==> config.mk <==
export PLATFORM = asap7
export DESIGN_NAME = seg_bus_responder
export DESIGN_NICKNAME = d
export VERILOG_FILES = /design/src/rtl/seg_bus_pkg.sv /design/src/rtl/seg_bus_sync.sv /design/src/rtl/seg_bus_responder.sv
export SDC_FILE = /design/constraint.sdc
export NUM_CORES = 1
export LEC_CHECK = 0
export ABC_CLOCK_PERIOD_IN_PS = 1620
export BUFFER_PORTS_ARGS = -buffer_cell BUFx2_ASAP7_75t_R
export CORE_MARGIN = 2
export CORE_UTILIZATION = 55
export CORNER = WC
export CTS_CLUSTER_SIZE = 20
export DETAILED_ROUTE_END_ITERATION = 7
export GPL_ROUTABILITY_DRIVEN = 0
export GPL_TIMING_DRIVEN = 0
export PLACE_DENSITY = 0.83
export SLEW_MARGIN = 25
export SYNTH_ARGS = -nofsm -noshare
export SYNTH_HDL_FRONTEND = slang
export SYNTH_SLANG_ARGS = --single-unit
==> constraint.sdc <==
# times in ps, capacitances in fF
create_clock -name clk_i -period 1620 [get_ports clk_i]
set_clock_uncertainty 20 [all_clocks]
set_input_delay 243 -clock clk_i [delete_from_list [all_inputs] [get_ports clk_i]]
set_output_delay 243 -clock clk_i [all_outputs]
set_load 3 [all_outputs]
==> src/rtl/seg_bus_pkg.sv <==
// Shared definitions for the 2-wire 7-segment display bus (driver and responder).
// Command codes, command-byte bit positions, responder states and segment codes.
package seg_bus_pkg;

    localparam logic [1:0] CMD_DATA = 2'b01;
    localparam logic [1:0] CMD_DISP = 2'b10;
    localparam logic [1:0] CMD_ADDR = 2'b11;

    localparam int FIXED_ADDR_BIT = 2;
    localparam int DISP_ON_BIT    = 3;

    typedef enum logic [1:0] {
        IDLE      = 2'd0,
        RX_BITS   = 2'd1,
        ACK       = 2'd2,
        WAIT_STOP = 2'd3
    } rsp_state_t;

    localparam logic [7:0] SEG_0 = 8'h3F;
    localparam logic [7:0] SEG_1 = 8'h06;
    localparam logic [7:0] SEG_2 = 8'h5B;
    localparam logic [7:0] SEG_3 = 8'h4F;
    localparam logic [7:0] SEG_4 = 8'h66;
    localparam logic [7:0] SEG_5 = 8'h6D;
    localparam logic [7:0] SEG_6 = 8'h7D;
    localparam logic [7:0] SEG_7 = 8'h07;
    localparam logic [7:0] SEG_8 = 8'h7F;
    localparam logic [7:0] SEG_9 = 8'h6F;

endpackage

==> src/rtl/seg_bus_sync.sv <==
// Synchronizes the bus lines into clk_i and detects SCL edges and START/STOP.
// An SCL edge takes priority; a coincident SDA edge is re-evaluated next cycle.
module seg_bus_sync #(
    parameter int SYNC_STAGES = 2
) (
    input  logic clk_i,
    input  logic por_i,
    input  logic sync_reset_i,
    input  logic scl_i,
    input  logic sda_i,
    output logic scl_rise,
    output logic scl_fall,
    output logic start_det,
    output logic stop_det,
    output logic sda_s
);

    logic [SYNC_STAGES-1:0] scl_ff, sda_ff;
    logic scl_q, sda_q, scl_s, scl_edge;

    // Chains reset to the idle-high bus level so reset itself creates no edges.
    always_ff @(posedge clk_i or posedge por_i) begin
        if (por_i) begin
            scl_ff <= '1;
            sda_ff <= '1;
            scl_q  <= 1'b1;
            sda_q  <= 1'b1;
        end else if (sync_reset_i) begin
            scl_ff <= '1;
            sda_ff <= '1;
            scl_q  <= 1'b1;
            sda_q  <= 1'b1;
        end else begin
            scl_ff <= {scl_ff[SYNC_STAGES-2:0], scl_i};
            sda_ff <= {sda_ff[SYNC_STAGES-2:0], sda_i};
            scl_q  <= scl_s;
            if (!scl_edge) sda_q <= sda_s;
        end
    end

    assign scl_s     = scl_ff[SYNC_STAGES-1];
    assign sda_s     = sda_ff[SYNC_STAGES-1];
    assign scl_edge  = scl_s ^ scl_q;
    assign scl_rise  = scl_s & ~scl_q;
    assign scl_fall  = ~scl_s & scl_q;
    assign start_det = ~scl_edge & scl_s & sda_q & ~sda_s;
    assign stop_det  = ~scl_edge & scl_s & ~sda_q & sda_s;

endmodule

==> src/rtl/seg_bus_responder.sv <==
// Display-side responder of the 2-wire segment bus: decodes command/address/data
// bytes, ACKs them, and commits digit and display-control registers at STOP.
module seg_bus_responder
    import seg_bus_pkg::*;
#(
    parameter int NUM_DIGITS  = 4,
    parameter int SYNC_STAGES = 2
) (
    input  logic                       clk_i,
    input  logic                       por_i,
    input  logic                       sync_reset_i,
    input  logic                       scl_i,
    input  logic                       sda_i,
    output logic                       sda_oe_o,
    output logic [NUM_DIGITS-1:0][7:0] digits_o,
    output logic                       disp_on_o,
    output logic [2:0]                 brightness_o,
    output logic                       frame_done_o,
    output logic                       cmd_err_o
);

    typedef struct packed {
        rsp_state_t                 state;
        logic [3:0]                 bit_cnt;
        logic [7:0]                 shift;
        logic                       first_byte;
        logic                       auto_inc;
        logic                       addr_frame;
        logic                       had_byte;
        logic                       ctrl_pend;
        logic                       pend_on;
        logic [2:0]                 pend_bri;
        logic [2:0]                 addr;
        logic [NUM_DIGITS-1:0][7:0] shadow;
        logic [NUM_DIGITS-1:0][7:0] digits;
        logic                       disp_on;
        logic [2:0]                 bri;
        logic                       frame_done;
        logic                       cmd_err;
        logic                       sda_oe;
    } regs_t;

    localparam regs_t R_RST = '{state: IDLE, first_byte: 1'b1, auto_inc: 1'b1, default: '0};

    regs_t r, r_nxt;
    logic  scl_rise, scl_fall, start_det, stop_det, sda_s;

    seg_bus_sync #(.SYNC_STAGES(SYNC_STAGES)) u_sync (
        .clk_i        (clk_i),
        .por_i        (por_i),
        .sync_reset_i (sync_reset_i),
        .scl_i        (scl_i),
        .sda_i        (sda_i),
        .scl_rise     (scl_rise),
        .scl_fall     (scl_fall),
        .start_det    (start_det),
        .stop_det     (stop_det),
        .sda_s        (sda_s)
    );

    always_ff @(posedge clk_i or posedge por_i) begin
        if (por_i)             r <= R_RST;
        else if (sync_reset_i) r <= R_RST;
        else                   r <= r_nxt;
    end

    always_comb begin
        r_nxt            = r;
        r_nxt.frame_done = 1'b0;
        if (start_det) begin
            // Repeated START keeps shadow and pending control for the next STOP.
            r_nxt.state      = RX_BITS;
            r_nxt.sda_oe     = 1'b0;
            r_nxt.bit_cnt    = '0;
            r_nxt.first_byte = 1'b1;
        end else if (stop_det) begin
            r_nxt.state  = IDLE;
            r_nxt.sda_oe = 1'b0;
            if (r.had_byte) begin
                r_nxt.digits     = r.shadow;
                r_nxt.frame_done = 1'b1;
                if (r.ctrl_pend) begin
                    r_nxt.disp_on = r.pend_on;
                    r_nxt.bri     = r.pend_bri;
                end
            end
            r_nxt.had_byte   = 1'b0;
            r_nxt.ctrl_pend  = 1'b0;
            r_nxt.addr_frame = 1'b0;
        end else begin
            case (r.state)
                RX_BITS: begin
                    if (scl_rise && !r.bit_cnt[3]) begin
                        r_nxt.shift[r.bit_cnt[2:0]] = sda_s;
                        r_nxt.bit_cnt               = r.bit_cnt + 4'd1;
                    end
                    // ACK drive starts only after the 8th fall, so SDA never moves with SCL high.
                    if (scl_fall && r.bit_cnt == 4'd8) begin
                        r_nxt.state  = ACK;
                        r_nxt.sda_oe = 1'b1;
                    end
                end
                ACK: begin
                    if (scl_fall) begin
                        r_nxt.state      = RX_BITS;
                        r_nxt.sda_oe     = 1'b0;
                        r_nxt.bit_cnt    = '0;
                        r_nxt.first_byte = 1'b0;
                        r_nxt.had_byte   = 1'b1;
                        if (r.first_byte) begin
                            r_nxt.addr_frame = 1'b0;
                            case (r.shift[7:6])
                                CMD_DATA: begin
                                    r_nxt.auto_inc = ~r.shift[FIXED_ADDR_BIT];
                                    r_nxt.state    = WAIT_STOP;
                                end
                                CMD_ADDR: begin
                                    r_nxt.addr       = r.shift[2:0];
                                    r_nxt.addr_frame = 1'b1;
                                end
                                CMD_DISP: begin
                                    r_nxt.ctrl_pend = 1'b1;
                                    r_nxt.pend_on   = r.shift[DISP_ON_BIT];
                                    r_nxt.pend_bri  = r.shift[2:0];
                                end
                                default: begin
                                    r_nxt.cmd_err = 1'b1;
                                    r_nxt.state   = WAIT_STOP;
                                end
                            endcase
                        end else if (r.addr_frame) begin
                            for (int i = 0; i < NUM_DIGITS; i++)
                                if (int'(r.addr) == i) r_nxt.shadow[i] = r.shift;
                            if (r.auto_inc && r.addr != 3'd7) r_nxt.addr = r.addr + 3'd1;
                        end
                    end
                end
                default: ;
            endcase
        end
    end

    assign sda_oe_o     = r.sda_oe;
    assign digits_o     = r.digits;
    assign disp_on_o    = r.disp_on;
    assign brightness_o = r.bri;
    assign frame_done_o = r.frame_done;
    assign cmd_err_o    = r.cmd_err;

endmodule
# Word level (Yosys, flattened, before mapping)

Index checks and enable logic that the tools add are counted.

$lt $le $gt $ge: 2
Add/sub/neg operators: 2
Reductions and logical operators: 50
Bitwise gates (word level): 14
Eq/ne operators: 21
Muxes and demuxes: 52

Operator list:

| kind                                          | number |
|---|---|
| 97-bit two-way mux                            | 1 |
| 44-bit two-way mux                            | 2 |
| 81-bit two-way mux                            | 1 |
| 37-bit two-way mux                            | 2 |
| 8-bit two-way mux                             | 6 |
| 39-bit two-way mux                            | 1 |
| 35-bit two-way mux                            | 1 |
| 7-bit AND reduction                           | 5 |
| 32-bit two-way mux                            | 1 |
| 2-bit nonzero test                            | 15 |
| 3-bit nonzero test                            | 8 |
| 6-bit AND reduction                           | 3 |
| 2-bit two-way mux                             | 8 |
| 4-bit AND reduction                           | 4 |
| 1-bit two-way mux                             | 14 |
| 14-bit two-way mux                            | 1 |
| 12-bit two-way mux                            | 1 |
| 3-bit two-way mux                             | 4 |
| 6-bit two-way mux                             | 2 |
| 6-bit one-hot mux with 2 select lines         | 1 |
| 3-bit AND reduction                           | 4 |
| 5-bit two-way mux                             | 2 |
| 5-bit inequality test (second input constant) | 2 |
| 8-bit bitwise mux                             | 1 |
| 28 further kinds                              | 51 |

Logic and storage cells: 169
Bits in registers: 103
Output and inout bits: 39
Input port bits: 5

# Logic depth before layout (Yosys ltp)

Gate-level depths: netlist of the first run.

Depth in word-level cells: 10
Gate-level depth with buffers: 8
Gate-level depth less buffers: 5

# Hierarchy

Synthesis of the first run repeated with hierarchy kept, for this count alone.

Cell total of the unflattened synthesis: 559
Area total of the unflattened synthesis: 79.578 µm²

By module, submodules not included:

| module            | times used | cells each | area an instance (µm²) | seq. area each (µm²) |
|---|---|---|---|---|
| seg_bus_responder | 1          | 533        | 75.583                 | 36.771 |
| seg_bus_sync      | 1          | 26         | 3.995                  | 2.274 |

# Worst setup path after synthesis of the first run

OpenSTA, ideal clock, no wires.

Path type: input-to-reg
Start: input port sync_reset_i
End: register r[78] in the netlist's numbering
Buffers on the path: 3
Path slack: 1105.1 ps
Arrival time: 460.6 ps
Data required time: 1565.7 ps
Library setup time: 34.3 ps
Stages on the path: 5
Cell sequence: BUFx2 > BUFx2 > AO21x1 > BUFx2 > OA21x2

Cells in the longest elaborated chain, start to end: 2
Elaborated cells between the ends (all ways): 7
Classes of those cells: eq/ne (1); mux (1); reduce/logical (5)

RTL lines:

| what                                                                         | RTL line                | source |
|---|---|---|
| from (decl)                                                                  | seg_bus_responder.sv:11 | `input logic sync_reset_i,` |
| 2-bit inequality test (no line) / 3-bit nonzero test (equally long branches) | --                      |  |
| 5-bit AND reduction (no line)                                                | --                      |  |
| to (signal assigned)                                                         | seg_bus_responder.sv:64 | `else r <= r_nxt;` |
| to (decl)                                                                    | seg_bus_responder.sv:45 | `regs_t r, r_nxt;` |

Several ways; a longest one is shown, not always the timed one.
A chain may end at the register's enable or synchronous reset.

# Worst setup path after layout of the first run

Start: register r (netlist bit digits_o[12])
End: output port digits_o[12] in the netlist's numbering

RTL lines:

| what      | RTL line                | source |
|---|---|---|
| to (decl) | seg_bus_responder.sv:15 | `output logic [NUM_DIGITS-1:0][7:0] digits_o,` |

No word-level cell between the ends.

==> results.json, run 1 <==
{
  "outcome": "complete, no violations",
  "rr_endpoint": "r[89]",
  "vias": 4891,
  "worstHoldStart": "u_sync.scl_ff[0]",
  "synthArstFlopShare_pct": 100,
  "p_sw_uw": 32.3,
  "dpl_worst_slack_ps": 1020,
  "vias_per_cell": 6.57,
  "post-route-drc-count": 0,
  "hold_viol": 0,
  "min_to": "u_sync.scl_ff[1]",
  "seq_power_share_pct": 44.9,
  "r2r_cells": 6,
  "grt_start_max_net_pins": 34,
  "drt-total-wl_um": 1360,
  "rows": 42,
  "drt-pass1-iter-count": 4,
  "grt_pass1_wl_um": 2210,
  "rr_startpoint": "r[96]",
  "critPathSlowestCell": "DFFASRHQNx1",
  "postLayoutCellArea_um2": 88.4,
  "hold_class": "flop to flop",
  "clock_latency_ps": 99,
  "fin_hold_ws_ps": 53.7,
  "tritoncts": "built",
  "swShare_pct": 37.0,
  "max_freq_ghz": 1.80,
  "tightestPinTransition_ps": 110,
  "cts_root_buf": "BUFx4",
  "m2_length_um": 477,
  "synthToLayoutAreaGrowth_pct": 17.0,
  "rsz0062_at_grt": "false",
  "cts_sinks": 103,
  "core_um2": 132,
  "crit_top_cell": "BUFx2",
  "synth_top_area_share_pct": 51.7,
  "synth.area.top_cells": "DFFASRHQNx1 (52%), OAI22x1 (7.1%), BUFx2 (5.0%), NOR2x1 (3.8%), INVx1 (3.6%)",
  "portBuffers": 43,
  "route.antenna.remaining_nets": 0,
  "grt_pass1_vias": 4429,
  "wl_m3_um": 716,
  "nets": 661,
  "final-max-slew-violation-count": 0,
  "drv_cap": 0,
  "syn_area_um2": 75.6,
  "p_int_uw": 54.0,
  "grt_remaining_overflow": 0,
  "worstPathCellList": "INVx1 -> BUFx2 -> BUFx2",
  "path_class": "flop to primary output",
  "clockPowerShare_pct": 35.5,
  "synth_area_leader_cell": "DFFASRHQNx1",
  "leakagePower_uw": 0.966,
  "synthDistinctLibCells": 38,
  "dieArea_um2": 247,
  "end_kind": "primary output",
  "hpwlAfterDp_um": 1020,
  "postCtsSetupBuffers": 0,
  "antenna_cells": 0,
  "netlist_instances": 497,
  "die_y_um": 15.7,
  "wl_m4_um": 128,
  "die_x_um": 15.7,
  "drt_iter0_markers": 149,
  "hold_depth": 1,
  "clk_pin_slew_ps": 47,
  "layout-drive-gt1-share_pct": 28.6,
  "worst_setup_path_start_kind": "flop",
  "yosysSeqAreaShare_pct": 51.7,
  "slew_headroom_pct": 65.8,
  "r2r_setup_slack_ps": 1144,
  "vdd.ir_drop.worst_mv": 0.569,
  "ys_warn_count": 1,
  "pwr-share-comb_pct": 19.6,
  "critical-path-max-stage-delay_ps": 110,
  "p_per_area_mw_per_mm2": 988,
  "fin_crit_ps": 557,
  "start_util_pct": 57.1,
  "track_usage_pct": 6.86,
  "cts_hold_buf": 0,
  "cts_buffer_depth": 2,
  "worstPathMaxFanout": 2,
  "setup_ws_ps": 1063,
  "crit_required_ps": 1357,
  "dpl_cell_area_um2": 86.5,
  "fin_crit_sh_pct": 34.4,
  "ios": 44,
  "tns_ps": 0,
  "setup_viol": 0,
  "cts_max_level": 3,
  "numCtsBuffers": 9,
  "wl_per_cell_um": 1.82,
  "cts_resized": 0,
  "synthFlopType": "DFFASRHQNx1",
  "synth_seq_cells": 103,
  "avgSynthCellArea_um2": 0.152,
  "critical_path_arrival_ps": 294
}
layer usage:
metal	GRT usage (%)	vias to the layer above	part of all wire [%]
M1	-	1837	-
M2	14.9	2722	35
M3	14.6	295	53
M4	1.75	37	9.4
M5	2.10	0	2.4
M6	0	0	0
M7	0	-	0
state kept, by name, indices dropped and copies added (netlist names):
register       count
disp_on_o          1
u_sync.sda_ff      2
digits_o          32
brightness_o       3
u_sync.scl_q       1
cmd_err_o          1
u_sync.scl_ff      2
u_sync.sda_q       1
r                 58
sda_oe_o           1
frame_done_o       1
cell type report:
class / instances / area [µm²]
fill: 653 / 43.9
sequential: 103 / 39.0
multi-input combinational: 256 / 27.5
buffer: 71 / 5.95
tie: 103 / 4.51
timing repair buffer: 46 / 4.04
inverter: 66 / 3.05
tap: 84 / 2.45
clock buffer: 10 / 1.09
clock inverter: 6 / 0.729
placed cells by master, fill, tap and decap left out, types with 3 or more instances in the layout:
cell,Yosys,layout
INVx3,1,4
AOI21x1,6,6
AO31x2,3,3
BUFx4,0,9
OR3x1,11,11
AO32x1,3,3
AND2x2,12,12
NAND2x1,31,31
BUFx6f,3,3
NOR2x1,33,33
DFFASRHQNx1,103,103
BUFx3,10,10
OR4x1,5,5
OR2x2,3,3
OAI21x1,23,23
AND3x1,11,11
INVx1,63,62
AO21x1,28,28
OA21x2,15,15
OR5x1,3,3
AND4x1,6,6
BUFx2,52,95
OA211x2,11,11
AND5x1,4,4
OAI22x1,37,37
BUFx4f,5,5
TIEHIx1,1,103
through the flow:
| step | utilization, % | power (µW) | instances |
|---|---|---|---|
| final | 66.8 | 87.3 | 745 |
| after global routing | 66.8 | 90.5 | 745 |
| after CTS | 66.8 | 87.3 | 745 |
| after detailed placement | 65.4 | 57.2 | 729 |
| after global placement | 64.7 | 56.4 | 726 |
| after floorplan | - | 54.4 | 599 |
worst max-delay path, delay by kind of cell, from the launching register on:
kind	cells	cell delay, ps
buf+inv	3	83
flops	1	110
how the worst max path moves through the flow:
stage	startpoint	end	slack, ps	cells past startpoint
floorplan	por_i	r[81]	710	1
global placement	por_i	r[81]	544	2
detailed placement	sync_reset_i	r[77]	1020	7
CTS	digits_o[12]	digits_o[12]	1061	3
global route	digits_o[13]	digits_o[13]	1050	3
finish	digits_o[12]	digits_o[12]	1063	3
kinds of logic after synthesis:
logic type             share of synthesized area, %
flip-flops                                     51.7
buffers and inverters                          11.8
AND/OR/NAND/NOR                                15.0
XOR/XNOR                                      0.425
AO/OA/AOI/OAI                                  21.0
other                                        0.0579
cells in the mapped netlist (4+ instances only):
library cell and count:
AND2x2 12, AND4x1 6, INVx1 63, NAND2x1 31, OA211x2 11, DFFASRHQNx1 103, OAI21x1 23, AOI21x1 6
OA21x2 15, BUFx2 52, AND5x1 4, AND3x1 11, BUFx4f 5, BUFx3 10, OAI22x1 37, OR3x1 11
AO21x1 28, OR4x1 5, NOR2x1 33
power by group through the flow:
stage	sequential [µW]	combinational (µW)	clock, µW
global placement	40.3	16.0	0
floorplan	40.1	14.3	0
finish	39.2	17.1	31.0
detailed placement	40.4	16.9	0
CTS	39.1	17.0	31.2
global route	39.3	18.0	33.2
Power figures use the tool's default switching activity.
==> run 2, diff against run 1 <==
- ABC_AREA: unset -> 1
- ABC_CLOCK_PERIOD_IN_PS: 1620 -> 560
- clock period: 1620 -> 560 ps (I/O delays scaled with it)
==> run 2 against run 1 <==
Synthesized cell count grew 10%. Wire length grew 1.0%. Via count grew 1.8%. Die area grew 2.4%. Sequential power grew to 3.3 times the previous value. Final area grew 2.6%. Global-route usage is essentially flat. Register-to-register slack lost 1100 ps. Core utilization shrank 0.80 points. First-iteration DRC count shrank 13%. Critical path depth grew 3. Setup slack lost 990 ps. Critical path type is now flop to flop. Largest power group unchanged.
==> results.json, run 2 <==
{
  "r2r_cells": 6,
  "largest_reg_flops": 58,
  "synth_area_leader_cell": "DFFASRHQNx1",
  "r2r_setup_slack_ps": 73,
  "critical_path_arrival_ps": 534,
  "slew_headroom_pct": 47.2,
  "fin_crit_sh_pct": 86.9,
  "worstPathCellList": "NOR2x2 -> NAND2x2 -> NOR2x1 -> NOR2x1 -> BUFx2 -> AO22x2",
  "die_x_um": 15.9,
  "fin_cells": 798,
  "cts_sinks": 103,
  "clock_latency_ps": 97,
  "synth_seq_cells": 103,
  "die_y_um": 15.9,
  "drt-pass1-iter-count": 4,
  "core_um2": 137,
  "m2_length_um": 477,
  "final-max-slew-violation-count": 0,
  "regMostFlops": "r",
  "synthArstFlopShare_pct": 100,
  "leakagePower_uw": 0.981,
  "synthToLayoutAreaGrowth_pct": 16.2,
  "place_inst": 780,
  "grt_pass1_wl_um": 2250,
  "cp.buffers_inverters": 1,
  "postCtsSetupBuffers": 0,
  "wl_m4_um": 115,
  "critical-path-max-stage-delay_ps": 134,
  "vdd.ir_drop.worst_mv": 1.49,
  "end_kind": "flop",
  "tns_ps": 0,
  "netlist_instances": 547,
  "rsz0062_at_grt": "false",
  "worst_setup_path_start_kind": "flop",
  "synth_common_cells": "DFFASRHQNx1 (103), INVx1 (99), NAND2x1 (59)",
  "tritoncts": "built",
  "hpwlAfterDp_um": 1050,
  "ys_warn_count": 1,
  "vias": 4981,
  "path_class": "flop to flop",
  "rows": 43,
  "post-route-drc-count": 0,
  "numCtsBuffers": 9,
  "synthFlopType": "DFFASRHQNx1",
  "route.antenna.remaining_nets": 0,
  "synth_top_area_share_pct": 50.1,
  "ios": 44,
  "hold_depth": 3,
  "avgSynthCellArea_um2": 0.143,
  "wl_m3_um": 739,
  "start_util_pct": 56.8,
  "crit_family": "simple AND/OR/NAND/NOR gates",
  "synth.area.top_cells": "DFFASRHQNx1 (50%), NAND2x1 (6.6%), OAI21x1 (5.8%), AO22x2 (5.6%), INVx1 (5.6%)",
  "hold_class": "primary input to flop",
  "nFillCells": 697,
  "drt-total-wl_um": 1370,
  "max_freq_ghz": 2.05,
  "crit_required_ps": 608,
  "final_cell_mix": "DFFASRHQNx1 (103), TIEHIx1 (103), INVx1 (98), BUFx2 (87), NAND2x1 (59)",
  "synth_most_common_cell": "DFFASRHQNx1",
  "syn_area_um2": 78.0,
  "setup_viol": 0,
  "synthDistinctLibCells": 33,
  "nets": 714,
  "p_per_area_mw_per_mm2": 3360,
  "track_usage_pct": 6.86,
  "drv_cap": 0,
  "antenna_cells": 0,
  "dieArea_um2": 253,
  "clk_pin_slew_ps": 41,
  "critPathSlowestCell": "DFFASRHQNx1",
  "cts_root_buf": "BUFx4",
  "vias_per_cell": 6.24,
  "rr_endpoint": "digits_o[25]",
  "worstHoldStart": "scl_i",
  "drt_iter0_markers": 130,
  "outcome": "complete, no violations",
  "tightestPinTransition_ps": 169,
  "cts_max_level": 3,
  "min_to": "u_sync.scl_ff[0]",
  "layout-drive-gt1-share_pct": 26.7,
  "portBuffers": 43,
  "yosysSeqAreaShare_pct": 50.1,
  "grt_start_max_net_pins": 46,
  "cts_buffer_depth": 2,
  "hold_viol": 0,
  "grt_pass1_vias": 4591,
  "wl_per_cell_um": 1.72,
  "crit_top_cell": "NOR2x1",
  "worstPathMaxFanout": 10,
  "grt_remaining_overflow": 0,
  "fin_crit_ps": 487,
  "rr_startpoint": "u_sync.scl_ff[1]"
}
-- run 2: changes by cell type in the layout (fill, tap and decap cells not counted), moves of 5 or more --
| cell | before | now |
|---|---|---|
| OR4x1 | 5 | 0 |
| INVx1 | 62 | 98 |
| AND2x2 | 12 | 3 |
| AO22x2 | 0 | 30 |
| AOI21x1 | 6 | 12 |
| OAI21x1 | 23 | 39 |
| OA211x2 | 11 | 0 |
| NOR2x2 | 0 | 6 |
| NOR2x1 | 33 | 46 |
| BUFx3 | 10 | 5 |
| OAI22x1 | 37 | 5 |
| NAND2x1 | 31 | 59 |
| BUFx2 | 95 | 87 |
| OR3x1 | 11 | 5 |
-- run 2: final cells by class --
cell class / count / area (µm²) / share of cell area, %
Buffer: 51 / 4.24 / 4.68
Multi-Input combinational cell: 286 / 29.9 / 32.9
Sequential cell: 103 / 39.0 / 43.1
Clock buffer: 11 / 1.17 / 1.29
Tie cell: 103 / 4.51 / 4.97
Clock inverter: 3 / 0.248 / 0.273
Inverter: 106 / 4.87 / 5.37
Tap cell: 86 / 2.51 / 2.77
Timing Repair Buffer: 49 / 4.18 / 4.62
-- run 2: cells by family (layout without fill, tap and decap cells) --
kind of cell	count (synthesis)	after routing	synth area share, %
compound gates	137	137	20.5
xor+xnor	1	1	0.206
buf+inv	157	220	11.6
flops	103	103	50.1
other cells	1	103	0.0561
simple gates	148	148	17.6
-- run 2: layer usage --
layer / global-route usage (%) / part of all wire (%)
M7: 0 / 0
M5: 1.98 / 2.7
M3: 14.7 / 54
M2: 15.1 / 35
M4: 1.50 / 8.4
M6: 0 / 0
-- run 2: what timing repair did --
item | 4_1_cts | 5_1_grt
hold buffers | 4 | 0
endpoints found under the setup margin | 0 | 0
endpoints found under the hold margin | 18 | 0
gates resized for setup | 0 | 0
-- run 2: worst max path at each step --
stage / slack (ps) / cells past startpoint / start / endpoint
2_1_floorplan: 131 / 1 / por_i / r[81]
3_3_place_gp: 25 / 2 / por_i / u_sync.sda_ff[1]
3_5_place_dp: 83 / 6 / u_sync.scl_ff[1] / digits_o[20]
4_1_cts: 74 / 6 / u_sync.scl_ff[1] / digits_o[25]
5_1_grt: 57 / 6 / u_sync.scl_ff[1] / digits_o[25]
6_report: 73 / 6 / u_sync.scl_ff[1] / digits_o[25]
-- run 2: worst min-delay path: stages --
cell and delay (ps):
BUFx2 23, BUFx2 26, OR2x2 33
-- run 2: stage by stage --
step / total power, µW / area (µm²) / setup WS, ps / hold WS (ps) / utilization [%]
6_report: 304 / 90.6 / 73.3 / 21.4 / 66.0
5_1_grt: 316 / 90.6 / 57.2 / 12.6 / 66.0
4_1_cts: 305 / 90.6 / 74.1 / 17.3 / 66.0
3_5_place_dp: 223 / 88.9 / 83.3 / 52.6 / 64.8
3_3_place_gp: 220 / 88.1 / 24.8 / 53.9 / 64.2
2_1_floorplan: 210 / 82.5 / 131 / 52.1 / -
-- run 2: report_power, final --
group,switching [µW],internal [µW]
clock network,53.2,30.9
logic,58.8,30.8
registers,10.9,119
total,123,181
==> run 3, diff against run 2 <==
- ABC_AREA: 1 -> unset
- PLACE_DENSITY: 0.83 -> 0.82
==> run 3 against run 2 <==
Sequential cell count is the same. Non-clock buffer count grew 20. Critical path depth is the same. Largest power group unchanged. Highest routed layer unchanged. Fmax grew 1.8%.
==> results.json, run 3 (synthesized netlist as in run 1, its figures left out) <==
{
  "tns_ps": 0,
  "cts_resized": 0,
  "dieArea_um2": 247,
  "swShare_pct": 35.0,
  "nets": 664,
  "layout-drive-gt1-share_pct": 28.9,
  "tightestPinTransition_ps": 112,
  "multi_input_comb_area_um2": 27.5,
  "dpl_worst_slack_ps": 93.3,
  "clockPowerShare_pct": 37.3,
  "route.antenna.remaining_nets": 0,
  "hold_class": "primary input to flop",
  "worst_setup_path_start_kind": "flop",
  "clk_pin_slew_ps": 44,
  "antenna_cells": 0,
  "die_x_um": 15.7,
  "m2_length_um": 469,
  "grt_remaining_overflow": 0,
  "cts_hold_buf": 3,
  "synthToLayoutAreaGrowth_pct": 17.5,
  "track_usage_pct": 6.92,
  "critical_path_arrival_ps": 523,
  "hpwlAfterDp_um": 1040,
  "max_freq_ghz": 2.09,
  "start_util_pct": 57.1,
  "wl_m4_um": 141,
  "outcome": "complete, no violations",
  "worstPathMaxFanout": 9,
  "p_int_uw": 166,
  "grt_pass1_vias": 4544,
  "nFillCells": 653,
  "setup_ws_ps": 82.0,
  "regArea_um2": 39.0,
  "setup_viol": 0,
  "clock_latency_ps": 98,
  "numCtsBuffers": 9,
  "seq_power_share_pct": 43.9,
  "wl_m3_um": 737,
  "hold_viol": 0,
  "rows": 42,
  "regMostFlops": "r",
  "cts_root_buf": "BUFx4",
  "p_per_area_mw_per_mm2": 2900,
  "path_class": "flop to flop",
  "final-max-slew-violation-count": 0,
  "p_sw_uw": 90.0,
  "fin_crit_sh_pct": 85.4,
  "portBuffers": 43,
  "cts_buffer_depth": 2,
  "drt_iter0_markers": 164,
  "worstHoldStart": "scl_i",
  "wl_per_cell_um": 1.84,
  "grt_start_max_net_pins": 48,
  "cts_max_level": 3,
  "post-route-drc-count": 0,
  "crit_path_start": "r[82]",
  "tritoncts": "built",
  "vdd.ir_drop.worst_mv": 1.37,
  "drt-pass1-iter-count": 3,
  "end_kind": "flop",
  "slew_headroom_pct": 65.1,
  "drt-total-wl_um": 1380,
  "drv_cap": 0,
  "crit_required_ps": 605,
  "cts_sinks": 103,
  "vias": 5014,
  "rr_startpoint": "r[82]",
  "postCtsSetupBuffers": 0,
  "ios": 44,
  "die_y_um": 15.7,
  "rsz0062_at_grt": "false",
  "grt_pass1_wl_um": 2240,
  "leakagePower_uw": 0.972,
  "highest_layer": "M5",
  "fin_crit_ps": 478,
  "largest_reg_flops": 58,
  "vias_per_cell": 6.70,
  "final_cell_mix": "DFFASRHQNx1 (103), TIEHIx1 (103), BUFx2 (100), INVx1 (62), OAI22x1 (37)",
  "core_um2": 132,
  "pwr-share-comb_pct": 18.8
}
==> run 3: final cells by class <==
cell class / count / share of cell area (%)
Tap cell: 84 / 2.76
Inverter: 66 / 3.47
Timing Repair Buffer: 49 / 4.71
Clock inverter: 3 / 0.542
Clock buffer: 13 / 1.74
Tie cell: 103 / 5.08
Buffer: 71 / 6.70
Sequential cell: 103 / 44.0
Multi-Input combinational cell: 256 / 31.0
==> run 3: worst paths after layout <==
| path | cells past startpoint | slack, ps | end |
|---|---|---|---|
| min in group asynchronous | 4 | 33 | r[77] |
| max | 6 | 82 | r[75] |
| min reg2reg | 1 | 53 | u_sync.scl_ff[1] |
| min | 3 | 18 | u_sync.scl_ff[0] |
| max reg2reg | 6 | 82 | r[75] |
| max in group asynchronous | 6 | 329 | r[39] |
==> run 3: power by group through the flow <==
stage          logic (µW)  clock network (µW)  registers, µW
2_1_floorplan        40.2                   0            116
3_3_place_gp         45.0                   0            116
3_5_place_dp         47.2                   0            116
4_1_cts              47.7                97.0            113
5_1_grt              50.7                 102            113
6_report             48.3                95.9            113
==> run 3: worst max-delay path: stages (launching register included) <==
cell and delay, ps:
DFFASRHQNx1 134, INVx1 73, AND5x1 81, AO21x1 34, BUFx2 54, NAND2x1 28
OAI21x1 19
==> run 3: metal layers <==
| layer | track usage (%) | up-vias |
|---|---|---|
| M1 | - | 1843 |
| M2 | 15.2 | 2789 |
| M3 | 14.8 | 342 |
| M4 | 1.62 | 40 |
| M5 | 1.89 | 0 |
| M6 | 0.0746 | 0 |
| M7 | 0.0232 | - |
==> run 3: metrics by stage <==
stage	total power, µW	cells	utilization (%)	hold slack, ps	instance area (µm²)
3_5_place_dp	163	728	65.3	53.8	86.4
5_1_grt	266	748	67.1	12.1	88.7
6_report	257	748	67.1	18.0	88.7
4_1_cts	258	747	67.0	4.85	88.7
2_1_floorplan	156	599	-	52.1	80.0
3_3_place_gp	161	726	64.7	52.5	85.6
